===== src/rtl/mem_stage.sv =====
// mem_stage: RISC-V MEM stage with req/gnt/rvalid data-memory handshake, store/load formatting and MEM-WB register.
// Optional MEM_MISALIGN_TRAP_EN: trap misaligned halfword/word accesses instead of issuing them.
module mem_stage #(
  parameter int RVALID_TIMEOUT = 16
) (
  input  logic        clock,
  input  logic        reset,
  input  logic        lsu_enable_ip,
  input  logic [3:0]  lsu_operator_ip,
  input  logic [31:0] mem_wdata_ip,
  input  logic [31:0] alu_result_ip,
  input  logic        alu_valid_ip,
  input  logic [1:0]  wb_mux_ip,
  input  logic [4:0]  write_reg_addr_ip,
  input  logic [31:0] pc_addr_ip,
  input  logic [31:0] uimmd_ip,
  output logic        data_req_op,
  output logic        data_we_op,
  output logic [3:0]  data_be_op,
  output logic [31:0] data_addr_op,
  output logic [31:0] data_wdata_op,
  input  logic        data_gnt_ip,
  input  logic        data_rvalid_ip,
  input  logic [31:0] data_rdata_ip,
  output logic        mem_stall_op,
  output logic        mem_err_op,
  output logic        wb_valid_op,
  output logic [31:0] wb_load_data_op,
  output logic [31:0] wb_alu_result_op,
  output logic [1:0]  wb_mux_op,
  output logic [4:0]  wb_write_reg_addr_op,
  output logic [31:0] wb_pc_addr_op,
  output logic [31:0] wb_uimmd_op
);
  typedef enum logic [1:0] {IDLE, WAIT_GNT, WAIT_RVALID} state_t;
  localparam logic [7:0] LIM = 8'(RVALID_TIMEOUT - 1);
  state_t      state_q, nxt;
  logic [7:0]  cnt_q;
  logic [31:0] addr_q, wdata_q, wdata_in, shifted, ld_val;
  logic [3:0]  be_q, be_in;
  logic [2:0]  f3_q;
  logic        we_q, req_in, mis, start, bad, tmo, in_gnt, in_rv, ok;
  wire  [1:0]  sz = lsu_operator_ip[1:0];
  wire  [1:0]  off = alu_result_ip[1:0];
  assign in_gnt = state_q == WAIT_GNT;
  assign in_rv = state_q == WAIT_RVALID;
`ifdef MEM_MISALIGN_TRAP_EN
  assign mis = (sz == 2'b01 & off[0]) | (sz == 2'b10 & |off);
`else
  assign mis = 1'b0;
`endif
  // reset gates the combinational request so every output reads 0 while held in reset
  assign req_in = reset & lsu_enable_ip & alu_valid_ip & state_q == IDLE;
  assign start = req_in & ~mis;
  assign bad = req_in & mis;
  assign tmo = (in_gnt & ~data_gnt_ip | in_rv & ~data_rvalid_ip) & cnt_q == LIM;
  assign be_in = sz == 2'b00 ? 4'b0001 << off : sz == 2'b01 ? 4'b0011 << {off[1], 1'b0} : 4'b1111;
  assign wdata_in = sz == 2'b00 ? {4{mem_wdata_ip[7:0]}} : sz == 2'b01 ? {2{mem_wdata_ip[15:0]}} : mem_wdata_ip;
  assign data_req_op = start | in_gnt;
  assign data_we_op = in_gnt ? we_q : start & lsu_operator_ip[3];
  assign data_be_op = in_gnt ? be_q : start ? be_in : 4'b0;
  assign data_addr_op = in_gnt ? {addr_q[31:2], 2'b00} : start ? {alu_result_ip[31:2], 2'b00} : 32'b0;
  assign data_wdata_op = in_gnt ? wdata_q : start ? wdata_in : 32'b0;
  assign mem_stall_op = start ? ~(data_gnt_ip & lsu_operator_ip[3]) :
                        in_gnt ? ~(data_gnt_ip & we_q) & ~tmo :
                        in_rv & ~data_rvalid_ip & ~tmo;
  assign mem_err_op = bad | tmo;
  assign ok = ~mem_stall_op & ~mem_err_op;
  assign shifted = data_rdata_ip >> {addr_q[1:0], 3'b000};
  assign ld_val = f3_q[1:0] == 2'b00 ? {{24{~f3_q[2] & shifted[7]}}, shifted[7:0]} :
                  f3_q[1:0] == 2'b01 ? {{16{~f3_q[2] & shifted[15]}}, shifted[15:0]} : data_rdata_ip;
  always_comb begin
    nxt = state_q;
    if (start)
      nxt = data_gnt_ip ? (lsu_operator_ip[3] ? IDLE : WAIT_RVALID) : WAIT_GNT;
    else if (in_gnt)
      nxt = data_gnt_ip ? (we_q ? IDLE : WAIT_RVALID) : tmo ? IDLE : WAIT_GNT;
    else if (in_rv)
      nxt = data_rvalid_ip | tmo ? IDLE : WAIT_RVALID;
  end
  always_ff @(posedge clock or negedge reset) begin
    if (!reset) begin
      state_q <= IDLE;
      cnt_q <= '0;
      addr_q <= '0;
      wdata_q <= '0;
      be_q <= '0;
      f3_q <= '0;
      we_q <= 1'b0;
      wb_valid_op <= 1'b0;
      wb_load_data_op <= '0;
      wb_alu_result_op <= '0;
      wb_mux_op <= '0;
      wb_write_reg_addr_op <= '0;
      wb_pc_addr_op <= '0;
      wb_uimmd_op <= '0;
    end else begin
      state_q <= nxt;
      cnt_q <= (state_q == IDLE || nxt != state_q) ? 8'd0 : cnt_q + 8'd1;
      if (start) begin
        addr_q <= alu_result_ip;
        wdata_q <= wdata_in;
        be_q <= be_in;
        f3_q <= lsu_operator_ip[2:0];
        we_q <= lsu_operator_ip[3];
      end
      wb_valid_op <= ok & alu_valid_ip;
      wb_load_data_op <= ok & in_rv ? ld_val : 32'b0;
      wb_alu_result_op <= ok ? alu_result_ip : 32'b0;
      wb_mux_op <= ok ? wb_mux_ip : 2'b0;
      wb_write_reg_addr_op <= ok ? write_reg_addr_ip : 5'b0;
      wb_pc_addr_op <= ok ? pc_addr_ip : 32'b0;
      wb_uimmd_op <= ok ? uimmd_ip : 32'b0;
    end
  end
endmodule


===== config.mk =====
export PLATFORM = ihp-sg13g2
export DESIGN_NAME = mem_stage
export DESIGN_NICKNAME = d
export VERILOG_FILES = /design/src/rtl/mem_stage.sv
export SDC_FILE = /design/constraint.sdc
export NUM_CORES = 1
export LEC_CHECK = 0
export BUFFER_PORTS_ARGS = -buffer_cell sg13g2_buf_2
export CORE_MARGIN = 20
export CORE_UTILIZATION = 43
export DETAILED_ROUTE_END_ITERATION = 10
export GPL_TIMING_DRIVEN = 0
export PLACE_DENSITY = 0.7
export SLEW_MARGIN = 25
export SYNTH_ARGS = -nofsm -noshare
export SYNTH_HDL_FRONTEND = slang
export SYNTH_SLANG_ARGS = --single-unit

===== constraint.sdc =====
create_clock -name clock -period 1.3 [get_ports clock]
set_clock_uncertainty 0.15 [all_clocks]
set_input_delay 0 -clock clock [delete_from_list [all_inputs] [get_ports clock]]
set_output_delay 0 -clock clock [all_outputs]
set_load 0.03 [all_outputs]

# Yosys cells after proc, flatten, opt, wreduce, memory -nomap -nowiden
# Index checks and enable logic that the tools add are counted.
# totals
register_bits	218
output_inout_bits	208
# classes
addsub	1
n_eq_ne	6
n_shift	3
muxes	31
n_bitwise	26
n_reduce_logical	4
# ops
cell	count
$mux W32	12
$shr A32 B5 Y16	1
$mux W2	9
$and A1 B1 Y1	16
$mux W4	4
$add A8 B1 Y8 const B	1
$eq A8 B4 Y1 const B	1
$mux W8	1
$not A1 Y1	7
$eq A2 B1 Y1 const B	3
$logic_not A2 Y1	3
$mux W5	1
$mux W1	4
$shl A1 B2 Y4 const A	1
$shl A2 B2 Y4 const A	1
$or A1 B1 Y1	3
$eq A2 B2 Y1 const B	1
$ne A2 B2 Y1	1
$logic_or A1 B1 Y1	1

# Longest topological paths before layout
# Gate-level depths: netlist of run 1.
# logic_depth
depth_word	12
ltp_mapped	8
mapped_depth_nobuf	4

# Least setup slack after synthesis of run 1
# Ideal clock, no wire load.
# synth_timing
kind	reg-to-output
from	register state_q[0]
to	output mem_stall_op
arrival_ps	1058
t_required_ps	1150
path_slack_ps	92
stages_incl_launch_ff	9
path_buffers	4
path_cell_list	dfrbpq_1 buf_8 nand2b_2 nor3_2 buf_8 o21ai_1 buf_4 buf_8 a21oi_1
# synth_between
elab_chain_cells	8
# synth_lines
element	line	source
start, declared	37	state_t state_q, nxt;
start signal, assigned	98	state_q <= nxt;
$eq A2 B1 Y1 or $eq A2 B2 Y1 (tied branches)	45, 46	
$and A1 B1 Y1 (on tied branches)	56, 66	
$or A1 B1 Y1	56	assign tmo = (in_gnt & ~data_gnt_ip | in_rv & ~data_rvalid_ip) & cnt_q == LIM;
$and A1 B1 Y1	56	
$not A1 Y1	65, 66	
$and A1 B1 Y1 (on tied branches)	66, 65	
$mux W1	65	in_gnt ? ~(data_gnt_ip & we_q) & ~tmo :
$mux W1 *	64	assign mem_stall_op = start ? ~(data_gnt_ip & lsu_operator_ip[3]) :
end, declared	25	output logic mem_stall_op,
# Every way passes the cells marked *; elsewhere a longest branch is shown, timed or not.

# Worst setup path in the final report of run 1
# layout_timing
from	register state_q[0]
to	register wb_pc_addr_op[6]
# layout_between
elab_chain_cells	11
# layout_lines
element	line	source
$eq A2 B1 Y1 or $eq A2 B2 Y1 (tied branches)	45, 46	
$and A1 B1 Y1 (on tied branches)	56, 66	
$or A1 B1 Y1	56	
$and A1 B1 Y1	56	
$not A1 Y1	65, 66, 68	
$and A1 B1 Y1 (on tied branches)	66, 65	
$mux W1	65	
$mux W1	64	
$not A1 Y1	68	assign ok = ~mem_stall_op & ~mem_err_op;
$and A1 B1 Y1 *	68	
$mux W32 *	112	wb_pc_addr_op <= ok ? pc_addr_ip : 32'b0;
end signal, assigned	112	
end, declared	32	output logic [31:0] wb_pc_addr_op,
# Marks and branches as above.
# A chain may end at the register's enable or synchronous reset.

==> results of run 1 <==
metal layers:
layer,part of all wire [%],vias up,routed length [um]
Metal1,-,4843,-
Metal2,53,5266,34600
Metal3,40,530,25900
Metal4,6.6,4,4310
Metal5,0.051,-,33
flip-flops by register name, summed over array words and instances, names as in the netlist:
| register | count |
|---|---|
| addr_q | 32 |
| be_q | 4 |
| cnt_q | 8 |
| f3_q | 3 |
| state_q | 2 |
| wb_alu_result_op | 32 |
| wb_load_data_op | 32 |
| wb_mux_op | 2 |
| wb_pc_addr_op | 32 |
| wb_uimmd_op | 32 |
| wb_valid_op | 1 |
| wb_write_reg_addr_op | 5 |
| wdata_q | 32 |
| we_q | 1 |
power by group:
part	switching (mW)	internal [mW]	total (mW)
clock	2.00	3.51	5.50
sequential	0.324	10.4	10.7
combinational	2.55	2.64	5.19
total	4.87	16.6	21.4
synthesized netlist by cell type, drive strengths merged (4+ instances only):
cell type	n	area (um2)
buf	80	1060
nand2	83	606
a21o	16	203
o21ai	88	798
a22oi	50	542
and2	9	81.6
nand3	6	54.4
xor2	6	87.1
nand2b	4	41.7
nor3	50	519
nor2b	14	131
mux2	64	1160
inv	99	539
and3	72	914
nor2	16	120
a21oi	20	187
a221oi	11	160
dfrbpq	218	10700
kinds of logic (layout without fill, tap and decap cells):
logic type	count (synthesis)	in the layout
other cells	1	2
simple gates	264	264
xor+xnor	8	8
compound gates	185	185
flops	218	218
buf+inv	179	942
mux	65	65
through the flow:
step	total power [mW]	hold WS (ps)	TNS, ps
2_1_floorplan	12.9	-59.5	0
3_3_place_gp	14.2	4.92	-952380
3_5_place_dp	14.3	5.23	-223200
4_1_cts	21.0	12.4	-66730
5_1_grt	22.0	9.67	-82080
6_report	21.4	17.7	-67180
timing repair:
action | in CTS | in global routing
gates resized for setup | 413 | 63
hold buffers | 178 | 0
gates cloned | 0 | 0
endpoints found under the hold margin | 220 | 0
setup buffers | 62 | 20
setup endpoints to repair | 290 | 301
pin swaps | 48 | 20
worst max-delay path, stage by stage, from the launching register on:
cell      delay (ps)
dfrbpq_2         200
nand2b_2         120
nor3_2           150
buf_8            120
buf_16            70
o21ai_1           90
buf_4            110
buf_16            80
buf_1             90
buf_16            90
buf_16            70
buf_8             70
buf_8             80
and3_1           100
area by class of cell:
class / instances / area [um2]
Buffer: 76 / 1840
Clock buffer: 34 / 1430
Fill cell: 1420 / 9940
Inverter: 99 / 572
Multi-Input combinational cell: 522 / 5970
Sequential cell: 218 / 10700
Tie cell: 2 / 14.5
Timing Repair Buffer: 733 / 10500
how the worst min path moves through the flow:
stage	start	to	slack (ps)	depth (start not counted)
after floorplan	wb_mux_ip[0]	wb_mux_op[0]$_DFF_PN0_	-60	1
after global placement	pc_addr_ip[1]	wb_pc_addr_op[1]$_DFF_PN0_	5	2
after detailed placement	uimmd_ip[5]	wb_uimmd_op[5]$_DFF_PN0_	5	2
after CTS	lsu_operator_ip[3]	wb_uimmd_op[30]$_DFF_PN0_	10	6
after global routing	lsu_operator_ip[3]	wb_uimmd_op[30]$_DFF_PN0_	10	6
final	lsu_operator_ip[3]	wb_uimmd_op[30]$_DFF_PN0_	20	6
==> metrics.md, run 1 <==
| Metric | Value |
|---|---|
| Status | finished, violations left |
| Failing checks | setup timing |
| DRC | 0 |
| Share of cells above drive strength 1 | 37.8% |
| Critical Path End Type | register |
| Fin. max-slew vios | 0 |
| Clk root buf | buf_8 |
| Commonest non-fill, non-tap cells in the layout | buf_2 (355), dfrbpq_1 (216), dlygate4sd3_1 (178) |
| Largest net degree at the start of global routing | 9 |
| Total GRT Usage | 13.5% |
| Grt Metal4 use | 1.53% |
| Slew at the pin closest to its max-slew limit | 293 ps |
| Final Core Density | 75.7% |
| Vias in the first global route | 10,717 |
| WL final | 64,800 um |
| Mean Syn Cell Area | 19.6 um2 |
| Core ar. | 0.0410 mm2 |
| Clock transition at path regs | 30 ps |
| Post-synthesis mux area share | 6.64% |
| RSZ-0062 raised after global routing | yes |
| Drt wl/cell | 38.5 um |
| Placed Area | 0.0223 mm2 |
| VDD IR max | 9.67 mV |
| Gr ovfl total | 0 |
| Starting Density | 44.1% |
| TAP cells | 0 |
| Leakage power | 1050 nW |
| Max-cap viol count | 0 |
| Port bufs | 380 |
| Reg2reg setup slack | -420 ps |
| Fmax | 580 MHz |
| GRT Metal2 Usage | 35.4% |
| CTS Buf Count | 33 |
| Top FF cell, synth | dfrbpq_1 |
| Die width | 245 um |
| Yosys cell types | 36 |
| Layout Area Growth over Synthesis | 71.6% |
| Crit Path Max Fanout | 8 |
| CTS Sinks | 218 |
| Setup Viol. Count Final | 279 |
| Syn. warnings | 1 |
| Clock buffer depth | 3 |
| Routed via count | 10,643 |
| Post-detail-place hpwl | 40,400 um |
| Antenna-violating nets left | 0 |
| Max H-tree Level | 2 |
| Worst setup SP type | register |
| Crit share post-route | 133% |
| Xor and xnor area share after synthesis | 0.642% |
| Gr busiest metal | Metal2 |
| Simple-Gate Fraction of Synth Area | 14.3% |
| Worst setup path startpoint | state_q[0]$_DFF_PN0_ |
| R2R Path End | wb_pc_addr_op[6]$_DFF_PN0_ |
| Netlist Area Pre-Place | 0.0181 mm2 |
| Largest family of logic cells by synthesized area | simple AND/OR/NAND/NOR gates |
| CP endpoint | wb_pc_addr_op[6]$_DFF_PN0_ |
| PD cells | 691 mW/mm2 |
| Critical path class | reg2reg |
| Initial drt markers | 801 |
| # nets final | 1,862 |
| CP required | 1330 ps |
| Diodes inserted | 0 |
| Rows | 53 |
| Clock period minus worst slack | 1720 ps |
| Initial antenna violation count | 0 |
| Commonest non-fill, non-tap cell in the layout | buf_2 |
| First-pass GRT wire length | 92,200 um |
| Die Ht | 245 um |
| CTS tree | built |
| HP Class | in2reg |
| R2R cell count | 13 |
| Fin cells | 1,684 |
| Synth Instances | 920 |
| Worst-Skew Late Latency | 300 ps |
| Final Cell Area | 0.0310 mm2 |
| Max-fanout violation count | 0 |
| Post-synthesis compound-gate area fraction | 10.5% |
| Routability Congestion | 0.617 |
| Vias per cell | 6.32 |
| Register area share after synthesis | 59.1% |
| Place WS | -1210 ps |
| # IOs | 385 |
| Setup slack after layout | -424 ps |
| 1st-pass router iterations | 5 |
| Die area | 0.0600 mm2 |
| Placed insts | 1,402 |
| Fin. Hold Viols | 0 |
| R2R Path Start | state_q[0]$_DFF_PN0_ |
| Yosys reg bits | 218 |
| Metal3 Usage GRT | 19.1% |
| Worst Path Arrival | 1750 ps |
| Rel. slew slack | 88.3% |
Power figures use the tool's default switching activity.
==> run 2: changes to the inputs <==
==> constraint.sdc (replaced) <==
create_clock -name clock -period 1.3 [get_ports clock]
set_clock_uncertainty 0.15 [all_clocks]
set_input_delay 0.26 -clock clock [delete_from_list [all_inputs] [get_ports clock]]
set_output_delay 0.26 -clock clock [all_outputs]
set_load 0.03 [all_outputs]
==> run 2 against run 1 <==
The flow still finishes with violations (setup timing). Largest cell class unchanged. Power decreased by 0.72%. Non-clock buffer count is 44 lower. Cell count fell by 2.6%.
==> metrics.md, run 2 (synthesis gave the netlist of run 1 again) <==
| Metric | Value |
|---|---|
| Post-detail-place hpwl | 41,100 um (+1.9%) |
| Setup TNS Final | -63,210 ps (+3970 ps) |
| Layout Area Growth over Synthesis | 65.2% |
| Starting Density | 44.1% (unchanged) |
| Final Cell Area | 0.0299 mm2 (-3.7%) |
| Worst-Skew Late Latency | 310 ps (about the same) |
| Buf/Inv on CP | 7 (-2) |
| CTS tree | built |
| Critical path class | reg2out |
| Gr ovfl total | 0 (unchanged) |
| 1st-pass router iterations | 4 (-1) |
| Max-cap viol count | 0 (unchanged) |
| Clock period minus worst slack | 1880 ps (+158 ps) |
| Commonest non-fill, non-tap cell in the layout | buf_2 |
| Setup Viol. Count Final | 245 (-12%) |
| Largest net degree at the start of global routing | 9 (unchanged) |
| Status | finished, violations left |
| Vias in the first global route | 10,155 (-5.2%) |
| Grt Metal4 use | 1.05% (-0.48 points) |
| Slew at the pin closest to its max-slew limit | 275 ps (-17.4 ps) |
| Leakage power | 1080 nW (+3.4%) |
| R2R cell count | 12 (-1) |
| Drt wl/cell | 37.9 um (-1.4%) |
| Worst setup path startpoint | state_q[0]$_DFF_PN0_ |
| Die Ht | 245 um (unchanged) |
| # IOs | 385 (unchanged) |
| Rel. slew slack | 89.0% (+0.69 points) |
| Crit Path Max Fanout | 8 (unchanged) |
| Fmax | 531 MHz (-8.4%) |
| Critical path depth | 10 (-3) |
| Crit share post-route | 145% (+12 points) |
| Reg2reg setup slack | -310 ps (+110 ps) |
| Fin cells | 1,640 (-2.6%) |
| Max-fanout violation count | 0 (unchanged) |
| Critical-path top delay cell | dfrbpq_2 |
| Core ar. | 0.0410 mm2 (unchanged) |
| Routability Congestion | 0.619 (+0.42%) |
| Vias per cell | 6.27 (-0.76%) |
| Share of cells above drive strength 1 | 40.1% (+2.4 points) |
| CP required | 890 ps (-440 ps) |
| CTS Buf Count | 33 (unchanged) |
| Clock buffer depth | 3 (unchanged) |
| Fin. max-slew vios | 0 (unchanged) |
| Critical path's top delay family | buffers and inverters |
| Fin. Hold Viols | 0 (unchanged) |
| # nets final | 1,818 (-2.4%) |
| Critical Path End Type | primary output |
| CTS Sinks | 218 (unchanged) |
| Critical Path Most Common Cell | buf_8 |
| Die width | 245 um (unchanged) |
| Port bufs | 380 (unchanged) |
| Worst setup SP type | register |
| Initial antenna violation count | 0 (unchanged) |
| Diodes inserted | 0 (unchanged) |
| Worst Path Arrival | 1470 ps (-280 ps) |
| VDD IR max | 11.9 mV (+23%) |
| Initial drt markers | 825 (+3.0%) |
| WL final | 62,200 um (-3.9%) |
| Cell Chain, Critical Path | nand2b_2 > nor3_2 > buf_8 > buf_1 > buf_8 > buf_8 > buf_16 > a22oi_1 > inv_1 > buf_8 |
| Slowest cell delay on critical path | 190 ps (about the same) |
| First-pass GRT wire length | 83,500 um (-9.4%) |
| TAP cells | 0 (unchanged) |
| CP endpoint | data_addr_op[4] |
| HP Class | in2reg |
| Setup slack after layout | -582 ps (-158 ps) |
| R2R Path Start | state_q[1]$_DFF_PN0_ |
| Die area | 0.0600 mm2 (unchanged) |
| FILL cells | 1,553 (+9.4%) |
| Total GRT Usage | 12.3% (-1.2 points) |
| Commonest non-fill, non-tap cells in the layout | buf_2 (351), dfrbpq_1 (215), dlygate4sd3_1 (131) |
| Routed via count | 10,286 (-3.4%) |
| Rows | 53 (unchanged) |
| PD cells | 713 mW/mm2 (+3.1%) |
| R2R Path End | wb_pc_addr_op[2]$_DFF_PN0_ |
| Placed insts | 1,401 (-0.071%) |
| Gr busiest metal | Metal2 |
| DRC | 0 (unchanged) |
| Failing checks | setup timing |
| RSZ-0062 raised after global routing | yes |
| Clk root buf | buf_8 |
| Max H-tree Level | 2 (unchanged) |
| Placed Area | 0.0224 mm2 (+0.58%) |
| GRT Metal2 Usage | 31.6% (-3.8 points) |
| Antenna-violating nets left | 0 (unchanged) |
| Metal3 Usage GRT | 18.1% (-1.1 points) |
| Clock transition at path regs | 30 ps (about the same) |
-- run 2: cell types whose count changed in the layout (fill, tap and decap cells not counted), moves of 11 or more --
cell           previous run  this run
dlygate4sd3_1           178       131
inv_1                    83        54
inv_2                    15        44
buf_16                   94        78
nor3_1                   28        41
nor3_2                   22         9
buf_4                    13        24
-- run 2: layout make-up --
type,count,area [um2],share of cell area [%]
buffer,72,1490,4.98
clock buffer,34,1430,4.80
inverter,99,624,2.09
multi-input combinational,522,5870,19.7
sequential,218,10700,35.8
tie,2,14.5,0.0486
timing repair buffer,693,9750,32.6
-- run 2: worst min-delay path by stage --
stage / from / to / slack (ps) / cells after the start
3_5_place_dp: addr_q[9]$_DFFE_PN0P_ / addr_q[9]$_DFFE_PN0P_ / 130 / 2
5_1_grt: mem_wdata_ip[2] / wdata_q[2]$_DFFE_PN0P_ / 4 / 2
6_report: mem_wdata_ip[1] / wdata_q[1]$_DFFE_PN0P_ / 30 / 2
3_3_place_gp: addr_q[8]$_DFFE_PN0P_ / addr_q[8]$_DFFE_PN0P_ / 120 / 2
4_1_cts: lsu_operator_ip[0] / f3_q[0]$_DFFE_PN0P_ / 3 / 2
2_1_floorplan: addr_q[10]$_DFFE_PN0P_ / addr_q[10]$_DFFE_PN0P_ / 110 / 2
-- run 2: per-stage QoR --
step	utilization (%)	worst slack, ps	power (mW)	hold WS, ps
finish	72.9	-582	21.3	31.2
global route	72.9	-676	21.8	4.11
CTS	68.6	-615	20.5	3.29
detailed placement	54.7	-1550	14.3	128
global placement	52.9	-2750	14.2	122
floorplan	-	-73.2	12.9	114
-- run 2: timing repair --
action | CTS | global route
hold buffers | 130 | 1
resized for setup | 248 | 192
setup buffers | 56 | 46
hold endpoints to repair | 153 | 1
endpoints found under the setup margin | 326 | 287
pin swaps | 25 | 96
-- run 2: power breakdown --
group	total, mW	switching [mW]	internal (mW)
clock network	5.53	2.02	3.50
registers	10.7	0.312	10.4
logic	5.03	2.46	2.56
-- run 2: layer usage --
metal	share of wire [%]	routed length [um]	vias up
Metal5	0.0080	5	-
Metal3	40	24900	422
Metal2	54	33900	5123
Metal4	5.5	3450	2
Metal1	-	-	4739
==> run 3: changes to the inputs <==
--- a/config.mk
+++ b/config.mk
@@ -10,7 +10,7 @@
 export CORE_UTILIZATION = 43
 export DETAILED_ROUTE_END_ITERATION = 10
 export GPL_TIMING_DRIVEN = 0
-export PLACE_DENSITY = 0.7
+export PLACE_DENSITY = 0.71
 export SLEW_MARGIN = 25
 export SYNTH_ARGS = -nofsm -noshare
 export SYNTH_HDL_FRONTEND = slang
==> run 3 against run 2 <==
The flow still finishes with violations (setup timing). Worst hold slack lost 16 ps. Sequential share of layout area grew 0.91 points. Critical path type unchanged. Design area shrank 2.5%. Count of clock-buffer cells in the layout is the same. Largest cell class is now registers. Highest routed layer unchanged. Global-route usage grew 0.44 points.
==> metrics.md, run 3 (synthesis gave the netlist of run 1 again) <==
| Metric | Value |
|---|---|
| Status | finished, violations left |
| Failing checks | setup timing |
| CP required | 890 ps (about the same) |
| Vias in the first global route | 10,454 (+2.9%) |
| Clock power frac | 26.0% (about the same) |
| Share of cells above drive strength 1 | 39.1% (-0.99 points) |
| HP Class | in2reg |
| Rows | 53 (unchanged) |
| Fin. max-slew vios | 0 (unchanged) |
| Critical-path top delay cell | dfrbpq_2 |
| Clk root buf | buf_8 |
| Fin. Hold Viols | 0 (unchanged) |
| Setup Viol. Count Final | 255 (+4.1%) |
| Max-cap viol count | 0 (unchanged) |
| RSZ-0062 raised after global routing | yes |
| # nets final | 1,821 (+0.17%) |
| Crit share post-route | 145% (+0.33 points) |
| Worst Path Arrival | 1480 ps (about the same) |
| 1st-pass router iterations | 4 (unchanged) |
| WL final | 59,200 um (-4.8%) |
| Switch Pwr | 4.58 mW (-4.5%) |
| Setup slack after layout | -586 ps (-4.27 ps) |
| Critical path's top delay family | buffers and inverters |
| Commonest non-fill, non-tap cells in the layout | buf_2 (364), dfrbpq_1 (216), dlygate4sd3_1 (126) |
| Largest net degree at the start of global routing | 9 (unchanged) |
| Cell Chain, Critical Path | nand2b_2 > nor3_2 > buf_8 > buf_16 > buf_16 > buf_16 > nand3_1 > buf_1 > o21ai_1 > buf_2 |
| Die width | 245 um (unchanged) |
| Starting Density | 44.1% (unchanged) |
| Vias per cell | 6.15 (-1.9%) |
| Setup TNS Final | -69,300 ps (-6090 ps) |
| # IOs | 385 (unchanged) |
| Worst setup SP type | register |
| Worst-Skew Late Latency | 300 ps (about the same) |
| Total GRT Usage | 12.7% (+0.44 points) |
| DRC | 0 (unchanged) |
| CTS tree | built |
| Drt wl/cell | 36.1 um (-5.0%) |
| Die area | 0.0600 mm2 (unchanged) |
| CTS Buf Count | 33 (unchanged) |
| Port bufs | 380 (unchanged) |
| Place WS | -1520 ps (+23.4 ps) |
| Max-fanout violation count | 0 (unchanged) |
| Gate power share | 22.6% (-1.0 points) |
| PD cells | 716 mW/mm2 (+0.44%) |
| Diodes inserted | 0 (unchanged) |
| Critical Path Most Common Cell | buf_16 |
| Clock transition at path regs | 30 ps (about the same) |
| Clock buffer depth | 3 (unchanged) |
| Critical path class | reg2out |
| Reg2reg setup slack | -580 ps (-270 ps) |
| Gr ovfl total | 0 (unchanged) |
| Crit Path Max Fanout | 6 (-2) |
| Leakage power | 1100 nW (+2.0%) |
| Placed insts | 1,401 (unchanged) |
| Rel. slew slack | 89.1% (about the same) |
| Antenna-violating nets left | 0 (unchanged) |
| Initial drt markers | 809 (-1.9%) |
| Initial antenna violation count | 0 (unchanged) |
| Slew at the pin closest to its max-slew limit | 273 ps (-1.86 ps) |
| Fin cells | 1,643 (+0.18%) |
| CTS Sinks | 218 (unchanged) |
| Post-detail-place hpwl | 41,400 um (+0.60%) |
| Layout Area Growth over Synthesis | 61.0% |
| Sequential share of power | 51.4% (+1.0 points) |
| Fmax | 530 MHz (-0.23%) |
| Routed via count | 10,110 (-1.7%) |
| Die Ht | 245 um (unchanged) |
| VDD IR max | 19.4 mV (+63%) |
| Critical Path End Type | primary output |
| Max H-tree Level | 2 (unchanged) |
| Buf/Inv on CP | 6 (-1) |
| Sw Share | 22.0% (-0.56 points) |
| First-pass GRT wire length | 86,600 um (+3.7%) |
| Slowest cell delay on critical path | 180 ps (about the same) |
| Int Pwr | 16.3 mW (-1.4%) |
| TAP cells | 0 (unchanged) |
| Routability Congestion | 0.622 (+0.53%) |
| Commonest non-fill, non-tap cell in the layout | buf_2 |
| Clock period minus worst slack | 1890 ps (+4.27 ps) |
| Core ar. | 0.0410 mm2 (unchanged) |
[run 3: cell count changes in the layout (fill, tap and decap cells not counted), moves of 2 or more]
cell	change
buf_16	-18
inv_1	+2
buf_1	+16
buf_2	+13
buf_8	-2
dlygate4sd3_1	-5
[run 3: final cells by class]
type,instances,area (um2)
Multi-Input combinational cell,522,5860
Timing Repair Buffer,697,9300
Sequential cell,218,10700
Fill cell,1631,11900
Inverter,99,617
Buffer,71,1210
Tie cell,2,14.5
Clock buffer,34,1430
[run 3: worst register-to-register path: stages, from the launching register on]
cell and delay (ps):
dfrbpq_2 180, nand2b_2 120, nor3_2 140, buf_8 110, buf_16 70, buf_16 60
buf_16 60, nand3_1 100, buf_1 90, buf_1 70, buf_2 80, buf_2 70
buf_2 70, buf_2 70, buf_1 60, buf_1 60, buf_2 70, buf_1 60
o21ai_1 40
[run 3: repair_timing]
item / in CTS / in global routing
endpoints found under the hold margin: 142 / 0
hold buffers: 126 / 0
setup endpoints to repair: 345 / 294
setup buffers: 129 / 33
pin swaps: 25 / 19
resized for setup: 296 / 77
[run 3: metal layers]
metal	global-route usage [%]	vias to the layer above	routed length [um]
Metal2	32.6	4887	30900
Metal1	-	4745	-
Metal3	18.3	474	24100
Metal5	0	-	59
Metal4	1.77	4	4230
[run 3: stage by stage]
stage	area, um2	power [mW]	hold slack (ps)	util (%)
floorplan	18200	12.9	114	-
CTS	29000	20.6	4.07	70.9
global route	29100	21.4	-2.02	71.1
detailed placement	22400	14.4	127	54.7
global placement	21700	14.2	124	52.9
finish	29100	20.8	15.5	71.1
[run 3: power by group through the flow]
stage                     clock network, mW  logic [mW]  registers, mW
after floorplan                           0        1.76           11.1
after global placement                    0        3.40           10.8
after detailed placement                  0        3.61           10.7
after CTS                              5.41        4.50           10.7
after global routing                   5.65        4.98           10.8
final                                  5.42        4.71           10.7
[run 3: path summary, 6_finish.rpt]
check                      cells past startpoint             startpoint                       endpoint
min in group asynchronous                      2                  reset          wb_valid_op$_DFF_PN0_
max in group asynchronous                      5                  reset  wb_load_data_op[22]$_DFF_PN0_
hold / removal                                 2     lsu_operator_ip[0]            f3_q[0]$_DFFE_PN0P_
hold reg to reg                                2  addr_q[6]$_DFFE_PN0P_          addr_q[6]$_DFFE_PN0P_
setup / recovery                              10   state_q[0]$_DFF_PN0_                  data_be_op[1]
setup reg to reg                              18   state_q[0]$_DFF_PN0_            be_q[1]$_DFFE_PN0P_
